### src/rtl/robber_pkg.sv
// Shared constants for the robber-language core and its output stage.
package robber_pkg;

  localparam int BYTE_W  = 8;
  localparam int COUNT_W = 16;
  localparam logic [COUNT_W-1:0] COUNT_MAX = 16'hFFFF;
  localparam logic [BYTE_W-1:0]  CHAR_O    = 8'h6F;

  // Counter increment that parks at COUNT_MAX instead of wrapping.
  function automatic logic [COUNT_W-1:0] sat_inc(input logic [COUNT_W-1:0] v);
    if (v == COUNT_MAX) begin
      return v;
    end else begin
      return v + 16'd1;
    end
  endfunction

endpackage

### src/rtl/robber_fifo_ram.sv
// Register-array byte storage: one write port, one asynchronous read port.
// Entry 0 is cleared on reset so the head byte reads as zero afterwards.
module robber_fifo_ram
  import robber_pkg::*;
#(
  parameter int ADDR_BITS = 4
) (
  input  logic                 clk,
  input  logic                 reset_l,
  input  logic                 i_wr_en,
  input  logic [ADDR_BITS-1:0] i_wr_addr,
  input  logic [BYTE_W-1:0]    i_wr_data,
  input  logic [ADDR_BITS-1:0] i_rd_addr,
  output logic [BYTE_W-1:0]    o_rd_data
);

  localparam int DEPTH = 2 ** ADDR_BITS;

  logic [BYTE_W-1:0] r_mem [DEPTH];

  // Storage write; only entry 0 has a defined reset value.
  always_ff @(posedge clk) begin
    if (!reset_l) begin
      r_mem[0] <= 8'h00;
    end else if (i_wr_en) begin
      r_mem[i_wr_addr] <= i_wr_data;
    end else begin
      r_mem[0] <= r_mem[0];
    end
  end

  assign o_rd_data = r_mem[i_rd_addr];

endmodule

### src/rtl/robber_output_fifo.sv
// Show-ahead output FIFO behind the robber core: buffers encode bursts,
// presents them on ready/valid, and reports fill, sticky overflow and a byte count.
module robber_output_fifo
  import robber_pkg::*;
#(
  parameter int ADDR_BITS = 4
) (
  input  logic                 clk,
  input  logic                 reset_l,
  input  logic [BYTE_W-1:0]    in_data,
  input  logic                 in_valid,
  input  logic                 flush,
  output logic [BYTE_W-1:0]    out_data,
  output logic                 out_valid,
  input  logic                 out_ready,
  output logic [ADDR_BITS:0]   fill_level,
  output logic                 overflow,
  output logic [COUNT_W-1:0]   byte_count
);

  localparam int DEPTH = 2 ** ADDR_BITS;
  localparam logic [ADDR_BITS:0]   FULL_LVL = (ADDR_BITS + 1)'(DEPTH);
  localparam logic [ADDR_BITS:0]   FILL_ONE = (ADDR_BITS + 1)'(1);
  localparam logic [ADDR_BITS-1:0] PTR_ONE  = ADDR_BITS'(1);

  logic [ADDR_BITS-1:0] r_wr_ptr;
  logic [ADDR_BITS-1:0] r_rd_ptr;
  logic [ADDR_BITS:0]   r_fill;
  logic                 r_overflow;
  logic [COUNT_W-1:0]   r_byte_count;
  logic                 w_rd;
  logic                 w_wr;

  // A read frees a slot in the same edge, so a full FIFO can still accept a byte.
  always_comb begin
    w_rd = 1'b0;
    w_wr = 1'b0;
    if (flush) begin
      w_rd = 1'b0;
      w_wr = 1'b0;
    end else begin
      w_rd = (r_fill != {(ADDR_BITS + 1){1'b0}}) && out_ready;
      w_wr = in_valid && ((r_fill < FULL_LVL) || w_rd);
    end
  end

  // Pointer, fill, overflow and counter state; flush clears like reset except memory.
  always_ff @(posedge clk) begin
    if (!reset_l || flush) begin
      r_wr_ptr     <= {ADDR_BITS{1'b0}};
      r_rd_ptr     <= {ADDR_BITS{1'b0}};
      r_fill       <= {(ADDR_BITS + 1){1'b0}};
      r_overflow   <= 1'b0;
      r_byte_count <= 16'h0000;
    end else begin
      if (w_wr) begin
        r_wr_ptr     <= r_wr_ptr + PTR_ONE;
        r_byte_count <= sat_inc(r_byte_count);
      end
      if (w_rd) begin
        r_rd_ptr <= r_rd_ptr + PTR_ONE;
      end
      case ({w_wr, w_rd})
        2'b10:   r_fill <= r_fill + FILL_ONE;
        2'b01:   r_fill <= r_fill - FILL_ONE;
        default: r_fill <= r_fill;
      endcase
      if (in_valid && !w_wr) begin
        r_overflow <= 1'b1;
      end
    end
  end

  robber_fifo_ram #(
    .ADDR_BITS (ADDR_BITS)
  ) u_ram (
    .clk       (clk),
    .reset_l   (reset_l),
    .i_wr_en   (w_wr),
    .i_wr_addr (r_wr_ptr),
    .i_wr_data (in_data),
    .i_rd_addr (r_rd_ptr),
    .o_rd_data (out_data)
  );

  assign out_valid  = (r_fill != {(ADDR_BITS + 1){1'b0}});
  assign fill_level = r_fill;
  assign overflow   = r_overflow;
  assign byte_count = r_byte_count;

endmodule

### config.mk
export PLATFORM = ihp-sg13g2
export DESIGN_NAME = robber_output_fifo
export DESIGN_NICKNAME = d
export VERILOG_FILES = /design/src/rtl/robber_pkg.sv /design/src/rtl/robber_fifo_ram.sv /design/src/rtl/robber_output_fifo.sv
export SDC_FILE = /design/constraint.sdc
export NUM_CORES = 1
export LEC_CHECK = 0
export ABC_AREA = 1
export BUFFER_PORTS_ARGS = -buffer_cell sg13g2_buf_4
export CAP_MARGIN = 10
export CORE_ASPECT_RATIO = 1.1
export CORE_MARGIN = 20
export CORE_UTILIZATION = 61
export DETAILED_ROUTE_END_ITERATION = 7
export PLACE_DENSITY = 0.83
export SETUP_SLACK_MARGIN = 0.3
export SLEW_MARGIN = 10
export SYNTH_ARGS = -nofsm -noshare
export SYNTH_HDL_FRONTEND = slang
export SYNTH_SLANG_ARGS = --single-unit
### constraint.sdc
create_clock -name clk -period 2.69 [get_ports clk]
set_input_delay 0.538 -clock clk [delete_from_list [all_inputs] [get_ports clk]]
set_output_delay 0.538 -clock clk [all_outputs]
set_load 0.01 [all_outputs]
### ihp-sg13g2_excerpts/config.mk
# Excerpt of ihp-sg13g2/config.mk
# A value set with ?= is a default, which the design's own settings replace.
export DONT_USE_CELLS += \
sg13g2_lgcp_1 \
sg13g2_sighold \
sg13g2_slgcp_1 \
sg13g2_dfrbp_2
export CORE_MARGIN ?= 17.5
export PLACE_DENSITY ?= 0.65
export MIN_ROUTING_LAYER    ?= Metal2
export MAX_ROUTING_LAYER    ?= Metal5
### ihp-sg13g2_excerpts/tech.lef
# Excerpt of ihp-sg13g2/lef/sg13g2_tech.lef
LAYER Metal1
  TYPE ROUTING ;
  DIRECTION HORIZONTAL ;
  PITCH 0.42 ;
  WIDTH 0.16 ;
END Metal1
LAYER Metal2
  TYPE ROUTING ;
  DIRECTION VERTICAL ;
  PITCH 0.48 ;
  WIDTH 0.20 ;
END Metal2
LAYER Metal3
  TYPE ROUTING ;
  DIRECTION HORIZONTAL ;
  PITCH 0.42 ;
  WIDTH 0.20 ;
END Metal3
LAYER Metal4
  TYPE ROUTING ;
  DIRECTION VERTICAL ;
  PITCH 0.48 ;
  WIDTH 0.20 ;
END Metal4
LAYER Metal5
  TYPE ROUTING ;
  DIRECTION HORIZONTAL ;
  PITCH 0.42 ;
  WIDTH 0.20 ;
END Metal5
# Excerpt of ihp-sg13g2/lef/sg13g2_stdcell.lef
SITE CoreSite
  CLASS CORE ;
  SIZE 0.48 BY 3.78 ;
END CoreSite
### ihp-sg13g2_excerpts/setRC.tcl
# Excerpt of ihp-sg13g2/setRC.tcl
# kohm/um and pF/um, for estimates until the routed wires are extracted.
set_layer_rc -layer Metal2 -resistance 2.53519E-03 -capacitance 1.69121E-04
set_layer_rc -layer Metal3 -resistance 1.54329E-03 -capacitance 1.82832E-04
set_layer_rc -layer Metal4 -resistance 6.31424E-04 -capacitance 1.66454E-04
set_layer_rc -layer Metal5 -resistance 6.84051E-04 -capacitance 8.57431E-05
set_wire_rc -signal -resistance 2.07259E-03 -capacitance 1.73072E-04
set_wire_rc -clock -resistance 2.48603E-03 -capacitance 1.44812E-04
### ihp-sg13g2_excerpts/cells.lib
/* Parts of the Liberty data used for synthesis and timing (excerpt, values as in the source).
   Cells: for some kinds of gate, the type with the most total area after synthesis of run 1. It
   also covers part of the worst setup path after layout of run 1. Some of that path's arcs have
   their delay table, in full. Of an arc's conditions, only those that set its delay on the path are
   kept. Further tables are examples, with their first few index points only. Everything else is
   left out. */
/* ihp-sg13g2/lib/sg13g2_stdcell_typ_1p20V_25C.lib */
library (sg13g2_stdcell_typ_1p20V_25C) {
  delay_model : table_lookup;
  capacitive_load_unit (1,pf);
  leakage_power_unit : "1pW";
  time_unit : "1ns";
  voltage_unit : "1V";
  nom_temperature : 25;
  nom_voltage : 1.2;
  operating_conditions (sg13g2_stdcell_typ_1p20V_25C) {
    process : 1;
    temperature : 25;
    voltage : 1.2;
  }
  power_lut_template (POWER_7x7ds1) {
    variable_1 : input_transition_time;
    variable_2 : total_output_net_capacitance;
  }
  lu_table_template (TIMING_DELAY_7x7ds1) {
    variable_1 : input_net_transition;
    variable_2 : total_output_net_capacitance;
  }
  power_lut_template (passive_POWER_7x1ds1) {
    variable_1 : input_transition_time;
  }
  cell (sg13g2_a21oi_1) {
    area : 9.072;
    pin (Y) {
      direction : "output";
      function : "!((A1*A2)+B1)";
      timing () {
        related_pin : "B1";
        timing_sense : negative_unate;
        timing_type : combinational;
        when : "(A1 * !A2)";
        cell_fall (TIMING_DELAY_7x7ds1) {
          index_1 ("0.0186, 0.0966, 0.174, 0.3294, 0.6408, 1.263, 2.5074");
          index_2 ("0.001, 0.0234, 0.039, 0.0648, 0.108, 0.18, 0.3");
          values ( \
            "0.0222611, 0.0743531, 0.10908, 0.166455, 0.262454, 0.422416, 0.68893", \
            "0.0440485, 0.120523, 0.158282, 0.216673, 0.31273, 0.47274, 0.739557", \
            "0.0556424, 0.155019, 0.199287, 0.263072, 0.361697, 0.521813, 0.78804", \
            "0.0705636, 0.206756, 0.263456, 0.340963, 0.451861, 0.618426, 0.885465", \
            "0.0902977, 0.282609, 0.35997, 0.462048, 0.600134, 0.793414, 1.07854", \
            "0.11463, 0.387467, 0.498386, 0.638619, 0.826027, 1.07259, 1.41312", \
            "0.142128, 0.521548, 0.682962, 0.887897, 1.14802, 1.48885, 1.93339" \
          );
        }
      }
    }
    pin (A1) {
      direction : "input";
      capacitance : 0.00301392;
    }
    pin (A2) {
      direction : "input";
      capacitance : 0.00304949;
    }
    pin (B1) {
      direction : "input";
      capacitance : 0.00287829;
    }
  }
  cell (sg13g2_buf_2) {
    area : 9.072;
    pin (X) {
      direction : "output";
      function : "A";
      timing () {
        related_pin : "A";
        timing_sense : positive_unate;
        timing_type : combinational;
        cell_rise (TIMING_DELAY_7x7ds1) {
          index_1 ("0.0186, 0.0966, 0.174, 0.3294, 0.6408, 1.263, 2.5074");
          index_2 ("0.001, 0.0468, 0.078, 0.1296, 0.216, 0.36, 0.6");
          values ( \
            "0.0560683, 0.126202, 0.169967, 0.241918, 0.362315, 0.562233, 0.895548", \
            "0.0935084, 0.164723, 0.20844, 0.280341, 0.400506, 0.601202, 0.934418", \
            "0.117733, 0.190429, 0.234213, 0.306203, 0.42641, 0.626761, 0.960431", \
            "0.152792, 0.229717, 0.272788, 0.344359, 0.46425, 0.664215, 0.997503", \
            "0.200937, 0.287749, 0.330368, 0.401223, 0.520785, 0.719891, 1.05289", \
            "0.26609, 0.368462, 0.411913, 0.48229, 0.601108, 0.800279, 1.13212", \
            "0.354724, 0.48041, 0.528316, 0.600564, 0.719995, 0.917843, 1.24889" \
          );
        }
      }
    }
    pin (A) {
      direction : "input";
      capacitance : 0.00261926;
    }
  }
  cell (sg13g2_dfrbpq_1) {
    area : 48.9888;
    cell_leakage_power : 510.516;
    pin (Q) {
      direction : "output";
      function : "IQ";
    }
    pin (CLK) {
      direction : "input";
      capacitance : 0.00276968;
      internal_power () {
        rise_power (passive_POWER_7x1ds1) {
          index_1 ("0.0186, 0.0966");
          values ( \
            "0.0110468, 0.0106605" \
          );
        }
      }
    }
    pin (D) {
      direction : "input";
      capacitance : 0.00141962;
    }
    pin (RESET_B) {
      direction : "input";
      capacitance : 0.00508666;
    }
    ff (IQ,IQN) {
      clear : "RESET_B'";
      clocked_on : "CLK";
      next_state : "D";
    }
  }
  cell (sg13g2_nand2_1) {
    area : 7.2576;
    cell_leakage_power : 81.2456;
    pin (Y) {
      direction : "output";
      function : "!(A*B)";
      internal_power () {
        related_pin : "B";
        rise_power (POWER_7x7ds1) {
          index_1 ("0.0186, 0.0966, 0.174");
          index_2 ("0.001, 0.0234, 0.039");
          values ( \
            "0.00191815, 0.00206323, 0.00203896", \
            "0.00176814, 0.00192937, 0.00193448", \
            "0.00188254, 0.00186873, 0.00190522" \
          );
        }
      }
    }
    pin (A) {
      direction : "input";
      capacitance : 0.00288593;
    }
    pin (B) {
      direction : "input";
      capacitance : 0.00297812;
    }
  }
  cell (sg13g2_o21ai_1) {
    area : 9.072;
    cell_leakage_power : 126.64;
    pin (Y) {
      direction : "output";
      function : "!((A1+A2)*B1)";
    }
    pin (A1) {
      direction : "input";
      capacitance : 0.00337155;
    }
    pin (A2) {
      direction : "input";
      capacitance : 0.0033406;
    }
    pin (B1) {
      direction : "input";
      capacitance : 0.00320963;
    }
  }
}
# [Use of the excerpt's cells after synthesis of run 1]
[synth_cells_by_type] cell="dfrbpq_1" n=162 area_um2=7936.2
[synth_cells_by_type] cell="nand2_1" n=234 area_um2=1698.3
[synth_cells_by_type] cell="o21ai_1" n=185 area_um2=1678.3
[synth_cells_by_type] cell="a21oi_1" n=60 area_um2=544.3
[synth_cells_by_type] cell="buf_2" n=16 area_um2=145.2
[synth_cells_by_type] cell="types not in the excerpt (21)" n=282 area_um2=2387.4
[synth_cells_by_type] cell="all cells" n=939 area_um2=14389.7

# [Slew, load and delay along the final worst setup path of run 1]
# Extracted parasitics: loads include the wires, and delays are computed at the effective capacitance, not at the whole load.
[layout_path_start] path_kind="reg2out" launch_clock_arrival_ns=0.3643
[layout_arcs] cell="dfrbpq_1" pins="CLK -> Q" edge_in_out="rise -> rise" input_wire_delay_ns=0.0000 input_transition_ns=0.0252 fanout=7 output_load_pF=0.0504 arc_delay_ns=0.2984
[layout_arcs] cell="buf_2" pins="A -> X" edge_in_out="rise -> rise" input_wire_delay_ns=0.0016 input_transition_ns=0.2088 fanout=8 output_load_pF=0.0437 arc_delay_ns=0.1934
[layout_arcs] cell="buf_2" pins="A -> X" edge_in_out="rise -> rise" input_wire_delay_ns=0.0008 input_transition_ns=0.1007 fanout=8 output_load_pF=0.0464 arc_delay_ns=0.1644
[layout_arcs] cell="buf_1" pins="A -> X" edge_in_out="rise -> rise" input_wire_delay_ns=0.0014 input_transition_ns=0.1025 fanout=8 output_load_pF=0.0359 arc_delay_ns=0.1855
[layout_arcs] cell="a21oi_1" pins="B1 -> Y" edge_in_out="rise -> fall" input_wire_delay_ns=0.0004 input_transition_ns=0.1519 fanout=1 output_load_pF=0.0055 arc_delay_ns=0.0709
[layout_arcs] cell="a21oi_1" pins="A1 -> Y" edge_in_out="fall -> rise" input_wire_delay_ns=0.0001 input_transition_ns=0.0670 fanout=1 output_load_pF=0.0066 arc_delay_ns=0.0970
[layout_arcs] cell="a22oi_1" pins="A2 -> Y" edge_in_out="rise -> fall" input_wire_delay_ns=0.0001 input_transition_ns=0.0899 fanout=1 output_load_pF=0.0067 arc_delay_ns=0.1016
[layout_arcs] cell="o21ai_1" pins="A2 -> Y" edge_in_out="fall -> rise" input_wire_delay_ns=0.0001 input_transition_ns=0.0808 fanout=1 output_load_pF=0.0068 arc_delay_ns=0.1238
[layout_arcs] cell="buf_4" pins="A -> X" edge_in_out="rise -> rise" input_wire_delay_ns=0.0001 input_transition_ns=0.1062 fanout=1 output_load_pF=0.0135 arc_delay_ns=0.1266
[layout_capture] t_arrival_ns=1.7307 required_time_ns=2.1520 slack_ns=0.4213

==> results of run 1 <==
==> per-stage QoR <==
step,area [um2],std cells
after floorplan,15600,1100
after global placement,16300,1170
after detailed placement,16300,1170
after CTS,17800,1221
after global routing,17800,1221
final,17800,1221
==> flip-flops by register name (all words and copies together) (netlist names), named ones only <==
| register | flops |
|---|---|
| r_rd_ptr | 4 |
| fill_level | 5 |
| overflow | 1 |
| byte_count | 16 |
| u_ram.r_mem | 128 |
| r_wr_ptr | 4 |
==> final cells by class <==
cell class,count,area share (%)
Sequential cell,162,44.5
Multi-Input combinational cell,639,30.9
Clock buffer,49,8.44
Timing Repair Buffer,128,7.06
Tie cell,162,6.59
Inverter,79,2.43
Clock inverter,2,0.0611
==> cell families (layout without fill, tap and decap cells) <==
group | after synthesis | count (layout) | synth area share, %
other | 1 | 162 | 0.0504
and+or+nand+nor | 372 | 372 | 20.8
buffers and inverters | 137 | 258 | 6.53
xor gates and xnor gates | 5 | 5 | 0.504
AOI/OAI and AO/OA | 262 | 262 | 17.0
DFF | 162 | 162 | 55.2
==> cells in the mapped netlist <==
cell type / number
dfrbpq_1: 162
nor2b_2: 2
nand2_2: 14
a22oi_1: 8
a221oi_1: 2
o21ai_1: 185
nand2_1: 234
nand3_1: 60
a21oi_2: 7
buf_1: 38
buf_16: 1
nor2_2: 3
buf_2: 16
nand4_1: 1
nand2b_1: 2
inv_1: 79
tiehi: 1
nor3_2: 7
nor2_1: 27
xnor2_1: 5
buf_4: 3
and2_1: 7
nor3_1: 12
a21oi_1: 60
nor2b_1: 2
nor4_1: 1
==> worst paths after layout <==
path         depth (start not counted)                from            endpoint  slack [ns]
max                                  8           flip-flop         out_data[0]        0.42
min reg2reg                          2  u_ram.r_mem[11][1]  u_ram.r_mem[11][1]        0.29
min                                  2  u_ram.r_mem[11][1]  u_ram.r_mem[11][1]        0.29
max reg2reg                         11       byte_count[1]       byte_count[4]        0.61
==> metal layers <==
metal	part of all wire, %	global-route usage, %	up-vias	routed length (um)
Metal4	5.2	0.217	9	1390
Metal1	-	-	3626	-
Metal5	0.20	0	-	55
Metal3	41	14.7	223	11000
Metal2	54	26.5	3166	14400
==> critical path: cells and delay by family (launching register included) <==
kind            cells  cell delay [ns]
flops               1             0.30
buf+inv             4             0.67
compound gates      4             0.39
==> repair_timing <==
item | CTS | global route
setup endpoints to repair | 2 | 6
gates resized for setup | 2 | 9
endpoints found under the hold margin | 0 | 0
cloned | 0 | 0
==> report_power, final <==
part | internal [mW] | total (mW) | switching, mW
clock network | 1.76 | 2.55 | 0.781
registers | 3.30 | 3.31 | 0.0110
logic | 0.0441 | 0.142 | 0.0979
==> metrics.yaml, run 1 <==
antenna_found_initial: 0
cts_hold_buf: 0
setup_ws_ns: 0.421
grt_max_degree: 17
power_mw: 6.00
ir_drop_mv: 4.82
ios: 44
grt_util_all_layers_pct: 10.0
nFillCells: 946
row_count: 41
arrival_ns: 1.73
synth.avg_cell_area_um2: 15.3
grt_pass1_wl_um: 43600
maxCapViolations: 0
final_cell_mix: "nand2_1, o21ai_1, tiehi"
tns_ns: 0
grt_pass1_vias: 6974
slew_headroom_pct: 87.0
slowest_stage: "dfrbpq_1"
drt_iter0_markers: 483
power_density_nw_per_um2: 336
area_delta_synth_final_pct: 23.9
path_cells: "buf_2 > buf_2 > buf_1 > a21oi_1 > a21oi_1 > a22oi_1 > o21ai_1 > buf_4"
root_buffer: "buf_8"
dp_hpwl_um: 20100
wirelength_um: 26900
synth_seq_cells: 162
hold_path_class: "flip-flop to flip-flop"
gr-total-overflow: 0
dp_slack_ns: 0.568
clk_latency_ns: 0.38
yosysSeqAreaShare_pct: 55.2
rsz0062_at_grt: "no"
clkTransAtPathRegs_ns: 0.03
regArea_um2: 7940
yosysTopAreaCell: "dfrbpq_1"
start_kind: "flip-flop"
period_share_pct: 84.3
layout-drive-gt1-share_pct: 11.3
criticalPathCategory: "flip-flop to output pin"
slowest_delay_ns: 0.30
p_leak_nw: 409
crit_fanout: 8
syn_area_um2: 14400
violations: "fanout limit"
post-route-drc-count: 0
end_kind: "output pin"
wl_per_cell_um: 22.0
cts.path.max_buffers: 3
die_area_um2: 37500
final_nets: 1234
min_period_ns: 2.27
cts_sinks: 162
utilization_pct: 78.8
die_w_um: 186
gp_congestion: 0.507
die-height_um: 201
fmax_mhz: 441
coreArea_um2: 22600
ys_types: 26
status: "finished with violations"
crit_required_ns: 2.15
multi_input_area_um2: 5510
maxSlewViolCount: 0
fanout_violations: 1
htree_levels: 5
ant_nets: 0
port_buffers: 43
cts_tree: "done"
mostFrequentLayoutCell: "nand2_1"
synth_top_area_share_pct: 55.2
viasPerCell: 5.75
start_util_pct: 63.6
nWellTaps: 0
diodes: 0
worst_pin_slew_ns: 0.326
hold_viol: 0
cts_setup_buffers: 0
ys_warn_count: 1
setup_viol: 0
synth_area_leaders: "dfrbpq_1, nand2_1, o21ai_1"
first_pass_iters: 5
synthCells: 939
cts_made_buffers: 49
holdWs_ns: 0.288
vias: 7024
fin_skew_ns: 0.0165
No activity file was read; power rests on OpenSTA's default activity.
==> run 2: changes to the inputs <==
--- a/config.mk
+++ b/config.mk
@@ -5,14 +5,14 @@
 export SDC_FILE = /design/constraint.sdc
 export NUM_CORES = 1
 export LEC_CHECK = 0
-export ABC_AREA = 1
+export ABC_AREA = 0
 export BUFFER_PORTS_ARGS = -buffer_cell sg13g2_buf_4
 export CAP_MARGIN = 10
 export CORE_ASPECT_RATIO = 1.1
 export CORE_MARGIN = 20
-export CORE_UTILIZATION = 61
+export CORE_UTILIZATION = 60
 export DETAILED_ROUTE_END_ITERATION = 7
-export PLACE_DENSITY = 0.83
+export PLACE_DENSITY = 0.82
 export SETUP_SLACK_MARGIN = 0.3
 export SLEW_MARGIN = 10
 export SYNTH_ARGS = -nofsm -noshare
==> constraint.sdc (replaced) <==
create_clock -name clk -period 2.1 [get_ports clk]
set_input_delay 0.42 -clock clk [delete_from_list [all_inputs] [get_ports clk]]
set_output_delay 0.42 -clock clk [all_outputs]
set_load 0.01 [all_outputs]
==> metrics.yaml, run 2 <==
status: "finished with violations"
violations: "fanout limit"
min_period_ns: 1.78
holdWs_ns: 0.252  # -0.0360 ns
synth_common_cells: "dfrbpq_1, mux2_1, mux4_1"
root_buffer: "buf_8"
fin_skew_ns: 0.00957  # -0.00690 ns
criticalPathCategory: "flip-flop to output pin"
ant_nets: 0  # unchanged
cts.path.max_buffers: 3  # unchanged
die_w_um: 189  # +1.2%
final_cell_mix: "tiehi, dfrbpq_1, mux2_1"
fmax_mhz: 562
post-route-drc-count: 0  # unchanged
final_nets: 885  # -28%
diodes: 0  # unchanged
synth_area_leaders: "dfrbpq_1, mux2_1, mux4_1"
viasPerCell: 6.08  # +5.7%
grt_max_degree: 17  # unchanged
synth.avg_cell_area_um2: 23.4  # +53%
first_pass_iters: 4  # -1
largest_reg_flops: 128  # unchanged
yosysSeqAreaShare_pct: 54.4  # -0.78 points
start_kind: "flip-flop"
synth_seq_cells: 162  # unchanged
cts_sinks: 162  # unchanged
syn_area_um2: 14600  # +1.4%
drt_iter0_markers: 307  # -36%
gp_congestion: 0.499  # -1.6%
maxSlewViolCount: 0  # unchanged
ios: 44  # unchanged
use_metal3_pct: 13.5  # -1.2 points
yosysTopAreaCell: "dfrbpq_1"
ys_warn_count: 1  # unchanged
slowest_delay_ns: 0.25  # -0.05 ns
dp_hpwl_um: 17800  # -12%
regMostFlops: "u_ram.r_mem"
ir_drop_mv: 6.27  # +30%
wirelength_um: 25400  # -5.5%
start_util_pct: 62.0  # -1.6 points
setup_ws_ns: 0.321  # -0.101 ns
slowest_stage: "mux4_1"
use_metal2_pct: 23.5  # -3.0 points
htree_levels: 5  # unchanged
clk_latency_ns: 0.37  # about the same
slew_headroom_pct: 84.9  # -2.1 points
yosysMostFrequentCell: "dfrbpq_1"
maxCapViolations: 0  # unchanged
cp_top_family: "buffers and inverters"
period_share_pct: 84.7
layout-drive-gt1-share_pct: 13.3  # +2.0 points
dp.cells: 814  # -30%
crit_buf_inv: 3  # -1
crit_required_ns: 1.68  # -0.47 ns
clkTransAtPathRegs_ns: 0.03  # about the same
hold_viol: 0  # unchanged
stdcell_area_um2: 17700  # -0.60%
top_usage_layer: "Metal2"
die-height_um: 204  # +1.2%
utilization_pct: 75.3  # -3.6 points
ys_dominant_reg_cell: "dfrbpq_1"
cts_made_buffers: 49  # unchanged
synthCells: 623  # -34%
wl_per_cell_um: 29.1  # +32%
end_kind: "output pin"
worst_pin_slew_ns: 0.378  # +0.0519 ns
p_leak_nw: 505  # +24%
ys_types: 34  # +31%
cts_tree: "done"
row_count: 42  # +2.4%
grt_util_all_layers_pct: 8.95  # -1.1 points
path_cells: "buf_16 > buf_2 > mux4_1 > a22oi_1 > nand2_1 > buf_4"
port_buffers: 43  # unchanged
mostFrequentLayoutCell: "tiehi"
stdcell_count: 872  # -29%
arrival_ns: 1.36  # -0.37 ns
metal4_usage_pct: 0  # -0.22 points
grt_pass1_wl_um: 39400  # -9.7%
area_delta_synth_final_pct: 21.4
fanout_violations: 1  # unchanged
setup_viol: 0  # unchanged
gr-total-overflow: 0  # unchanged
power_mw: 7.71  # +29%
dp_slack_ns: 0.368  # -0.200 ns
power_density_nw_per_um2: 435  # +29%
hold_path_class: "primary input to flip-flop"
vias: 5302  # -25%
die_area_um2: 38400  # +2.5%
placed_area_um2: 16000  # -1.8%
tns_ns: 0  # unchanged
nWellTaps: 0  # unchanged
rsz0062_at_grt: "yes"
synth_top_area_share_pct: 54.4  # -0.78 points
coreArea_um2: 23500  # +4.1%
antenna_found_initial: 0  # unchanged
grt_pass1_vias: 5698  # -18%
crit_fanout: 8  # unchanged
[run 2: worst min-delay path: stages]
cell,delay (ns)
buf_4,0.06
a21oi_1,0.07
nor2_1,0.03
[run 2: final cells by class]
cell class                      count  area [um2]
Clock inverter                      2        10.9
Multi-Input combinational cell    381        5790
Clock buffer                       49        1500
Fill cell                         878        5830
Sequential cell                   162        7940
Tie cell                          162        1180
Timing Repair Buffer              104        1240
Inverter                           12        65.3
[run 2: final timing paths]
| kind | cells past startpoint | from | endpoint | slack [ns] |
|---|---|---|---|---|
| setup / recovery | 6 | flip-flop | out_data[4] | 0.32 |
| hold / removal | 3 | in_valid | overflow | 0.25 |
| setup reg to reg | 5 | fill_level[4] | u_ram.r_mem[7][5] | 0.68 |
| hold reg to reg | 2 | overflow | overflow | 0.29 |
[run 2: power by group]
group          internal, mW  switching [mW]  total [mW]
Sequential             4.23          0.0177        4.25
Clock                  2.26            1.00        3.26
Combinational        0.0841           0.116       0.200
Total                  6.58            1.14        7.71
[run 2: kinds of logic after synthesis]
logic type	synth area share (%)
muxes	25.3
DFF	54.4
and+or+nand+nor	10.1
buffers and inverters	6.07
AOI/OAI and AO/OA	3.51
xor gates and xnor gates	0.597
other	0.0497
[run 2: repair_timing]
item	in CTS	in global routing
endpoints found under the setup margin	8	8
hold buffers	0	0
hold endpoints to repair	0	0
resized for setup	14	2
setup buffers	5	2
pin swaps	1	4
[run 2: routing by layer]
layer,vias up,routed length (um)
Metal1,2757,-
Metal2,2448,14300
Metal3,97,10600
Metal4,0,500
Metal5,-,0
==> run 3: changes to the inputs <==
--- a/config.mk
+++ b/config.mk
@@ -10,9 +10,9 @@
 export CAP_MARGIN = 10
 export CORE_ASPECT_RATIO = 1.1
 export CORE_MARGIN = 20
-export CORE_UTILIZATION = 60
+export CORE_UTILIZATION = 55
 export DETAILED_ROUTE_END_ITERATION = 7
-export PLACE_DENSITY = 0.82
+export PLACE_DENSITY = 0.79
 export SETUP_SLACK_MARGIN = 0.3
 export SLEW_MARGIN = 10
 export SYNTH_ARGS = -nofsm -noshare
==> constraint.sdc (replaced) <==
create_clock -name clk -period 1.5 [get_ports clk]
set_input_delay 0.3 -clock clk [delete_from_list [all_inputs] [get_ports clk]]
set_output_delay 0.3 -clock clk [all_outputs]
set_load 0.01 [all_outputs]
==> metrics.yaml, run 3 (synthesis results as in run 2) <==
gr-total-overflow: 0  # unchanged
nFillCells: 1007  # +15%
cts_sinks: 162  # unchanged
final_nets: 918  # +3.7%
die_area_um2: 41200  # +7.2%
end_kind: "output pin"
grt_pass1_vias: 5767  # +1.2%
hold_path_class: "primary input to flip-flop"
setup_viol: 8  # +8
ir_drop_mv: 10.7  # +71%
slew_headroom_pct: 87.5  # +2.6 points
use_metal3_pct: 12.8  # -0.69 points
vias: 5537  # +4.4%
holdWs_ns: 0.130  # -0.122 ns
die-height_um: 211  # +3.6%
p_leak_nw: 621  # +23%
use_metal2_pct: 22.3  # -1.2 points
area_delta_synth_final_pct: 26.1
status: "finished with violations"
grt_pass1_wl_um: 40400  # +2.4%
rsz0062_at_grt: "yes"
setup_ws_ns: -0.147  # -0.468 ns
nWellTaps: 0  # unchanged
antenna_found_initial: 0  # unchanged
gp_congestion: 0.525  # +5.2%
die_w_um: 195  # +3.5%
dp_slack_ns: 0.0423  # -0.326 ns
violations: "fanout limit, setup timing"
post-route-drc-count: 0  # unchanged
top_usage_layer: "Metal2"
criticalPathCategory: "flip-flop to output pin"
row_count: 44  # +4.8%
fanout_violations: 1  # unchanged
power_density_nw_per_um2: 589  # +35%
mostFrequentLayoutCell: "tiehi"
largest_reg_flops: 128  # unchanged
period_share_pct: 110
htree_levels: 5  # unchanged
wl_per_cell_um: 28.8  # -1.1%
final_cell_mix: "tiehi, dfrbpq_1, mux2_1"
arrival_ns: 1.35  # about the same
maxCapViolations: 0  # unchanged
grt_util_all_layers_pct: 8.52  # -0.44 points
drt_iter0_markers: 277  # -9.8%
crit_fanout: 8  # unchanged
cts.path.max_buffers: 3  # unchanged
clk_latency_ns: 0.37  # about the same
regMostFlops: "u_ram.r_mem"
maxSlewViolCount: 0  # unchanged
layout-drive-gt1-share_pct: 20.3  # +7.0 points
start_kind: "flip-flop"
root_buffer: "buf_8"
cts_tree: "done"
min_period_ns: 1.65
ant_nets: 0  # unchanged
grt_max_degree: 17  # unchanged
diodes: 0  # unchanged
ios: 44  # unchanged
clkTransAtPathRegs_ns: 0.03  # about the same
wirelength_um: 26100  # +2.7%
cts_hold_buf: 0  # unchanged
metal4_usage_pct: 0.0540  # +0.054 points
crit_required_ns: 1.20  # -0.48 ns
viasPerCell: 6.12  # +0.62%
start_util_pct: 56.6  # -5.4 points
worst_pin_slew_ns: 0.313  # -0.0655 ns
fin_skew_ns: 0.00449  # -0.00508 ns
cts_made_buffers: 49  # unchanged
hold_viol: 0  # unchanged
port_buffers: 43  # unchanged
first_pass_iters: 4  # unchanged
power_mw: 10.8  # +41%
dp_hpwl_um: 18400  # +3.9%
coreArea_um2: 25800  # +9.5%
fmax_mhz: 607
==> run 3: cell count changes in the layout (fill, tap and decap cells not counted), moves of 9 or more <==
cell	change
buf_1	-9
buf_2	+12
buf_4	+15
buf_8	+17
dfrbpq_1	-11
dfrbpq_2	+11
==> run 3: power breakdown <==
group / internal, mW / total (mW) / switching [mW]
logic: 0.142 / 0.311 / 0.169
registers: 5.93 / 5.95 / 0.0227
clock network: 3.16 / 4.59 / 1.42
total: 9.23 / 10.8 / 1.62
==> run 3: path summary, 6_finish.rpt <==
path	depth (start not counted)	slack, ns	to	from
worst min-delay path	2	0.13	u_ram.r_mem[3][2]	in_data[2]
worst min register to register	1	0.30	byte_count[4]	byte_count[4]
worst max register to register	7	0.33	byte_count[7]	byte_count[5]
worst max-delay path	5	-0.15	out_data[1]	flip-flop
==> run 3: layout make-up <==
class,count,area (um2),share of cell area [%]
Sequential cell,162,7960,43.2
Multi-Input combinational cell,381,5880,31.9
Timing Repair Buffer,137,1810,9.84
Clock buffer,49,1500,8.17
Tie cell,162,1180,6.39
Inverter,12,67.1,0.365
Clock inverter,2,10.9,0.0591
==> run 3: worst max-delay path, stage by stage, from the launching register on <==
cell      delay, ns
dfrbpq_2       0.22
buf_8          0.13
mux4_1         0.25
a22oi_1        0.18
nand2_1        0.10
buf_4          0.10
==> run 3: routing by layer <==
| layer | vias up | routed length (um) |
|---|---|---|
| Metal1 | 2831 | - |
| Metal2 | 2584 | 14900 |
| Metal3 | 118 | 10600 |
| Metal4 | 4 | 610 |
| Metal5 | - | 9 |
==> run 3: repair_timing <==
action,in CTS,in global routing
pin swaps,13,16
setup buffers,12,16
setup endpoints to repair,74,136
resized for setup,38,35
==> run 3: metrics by stage <==
step	area, um2	instances	setup TNS, ns	utilization [%]
2_1_floorplan	15800	784	0	-
3_3_place_gp	16300	826	0	63.0
3_5_place_dp	16300	826	0	63.0
4_1_cts	18100	889	-0.901	70.1
5_1_grt	18400	905	-1.39	71.4
6_report	18400	905	-0.792	71.4
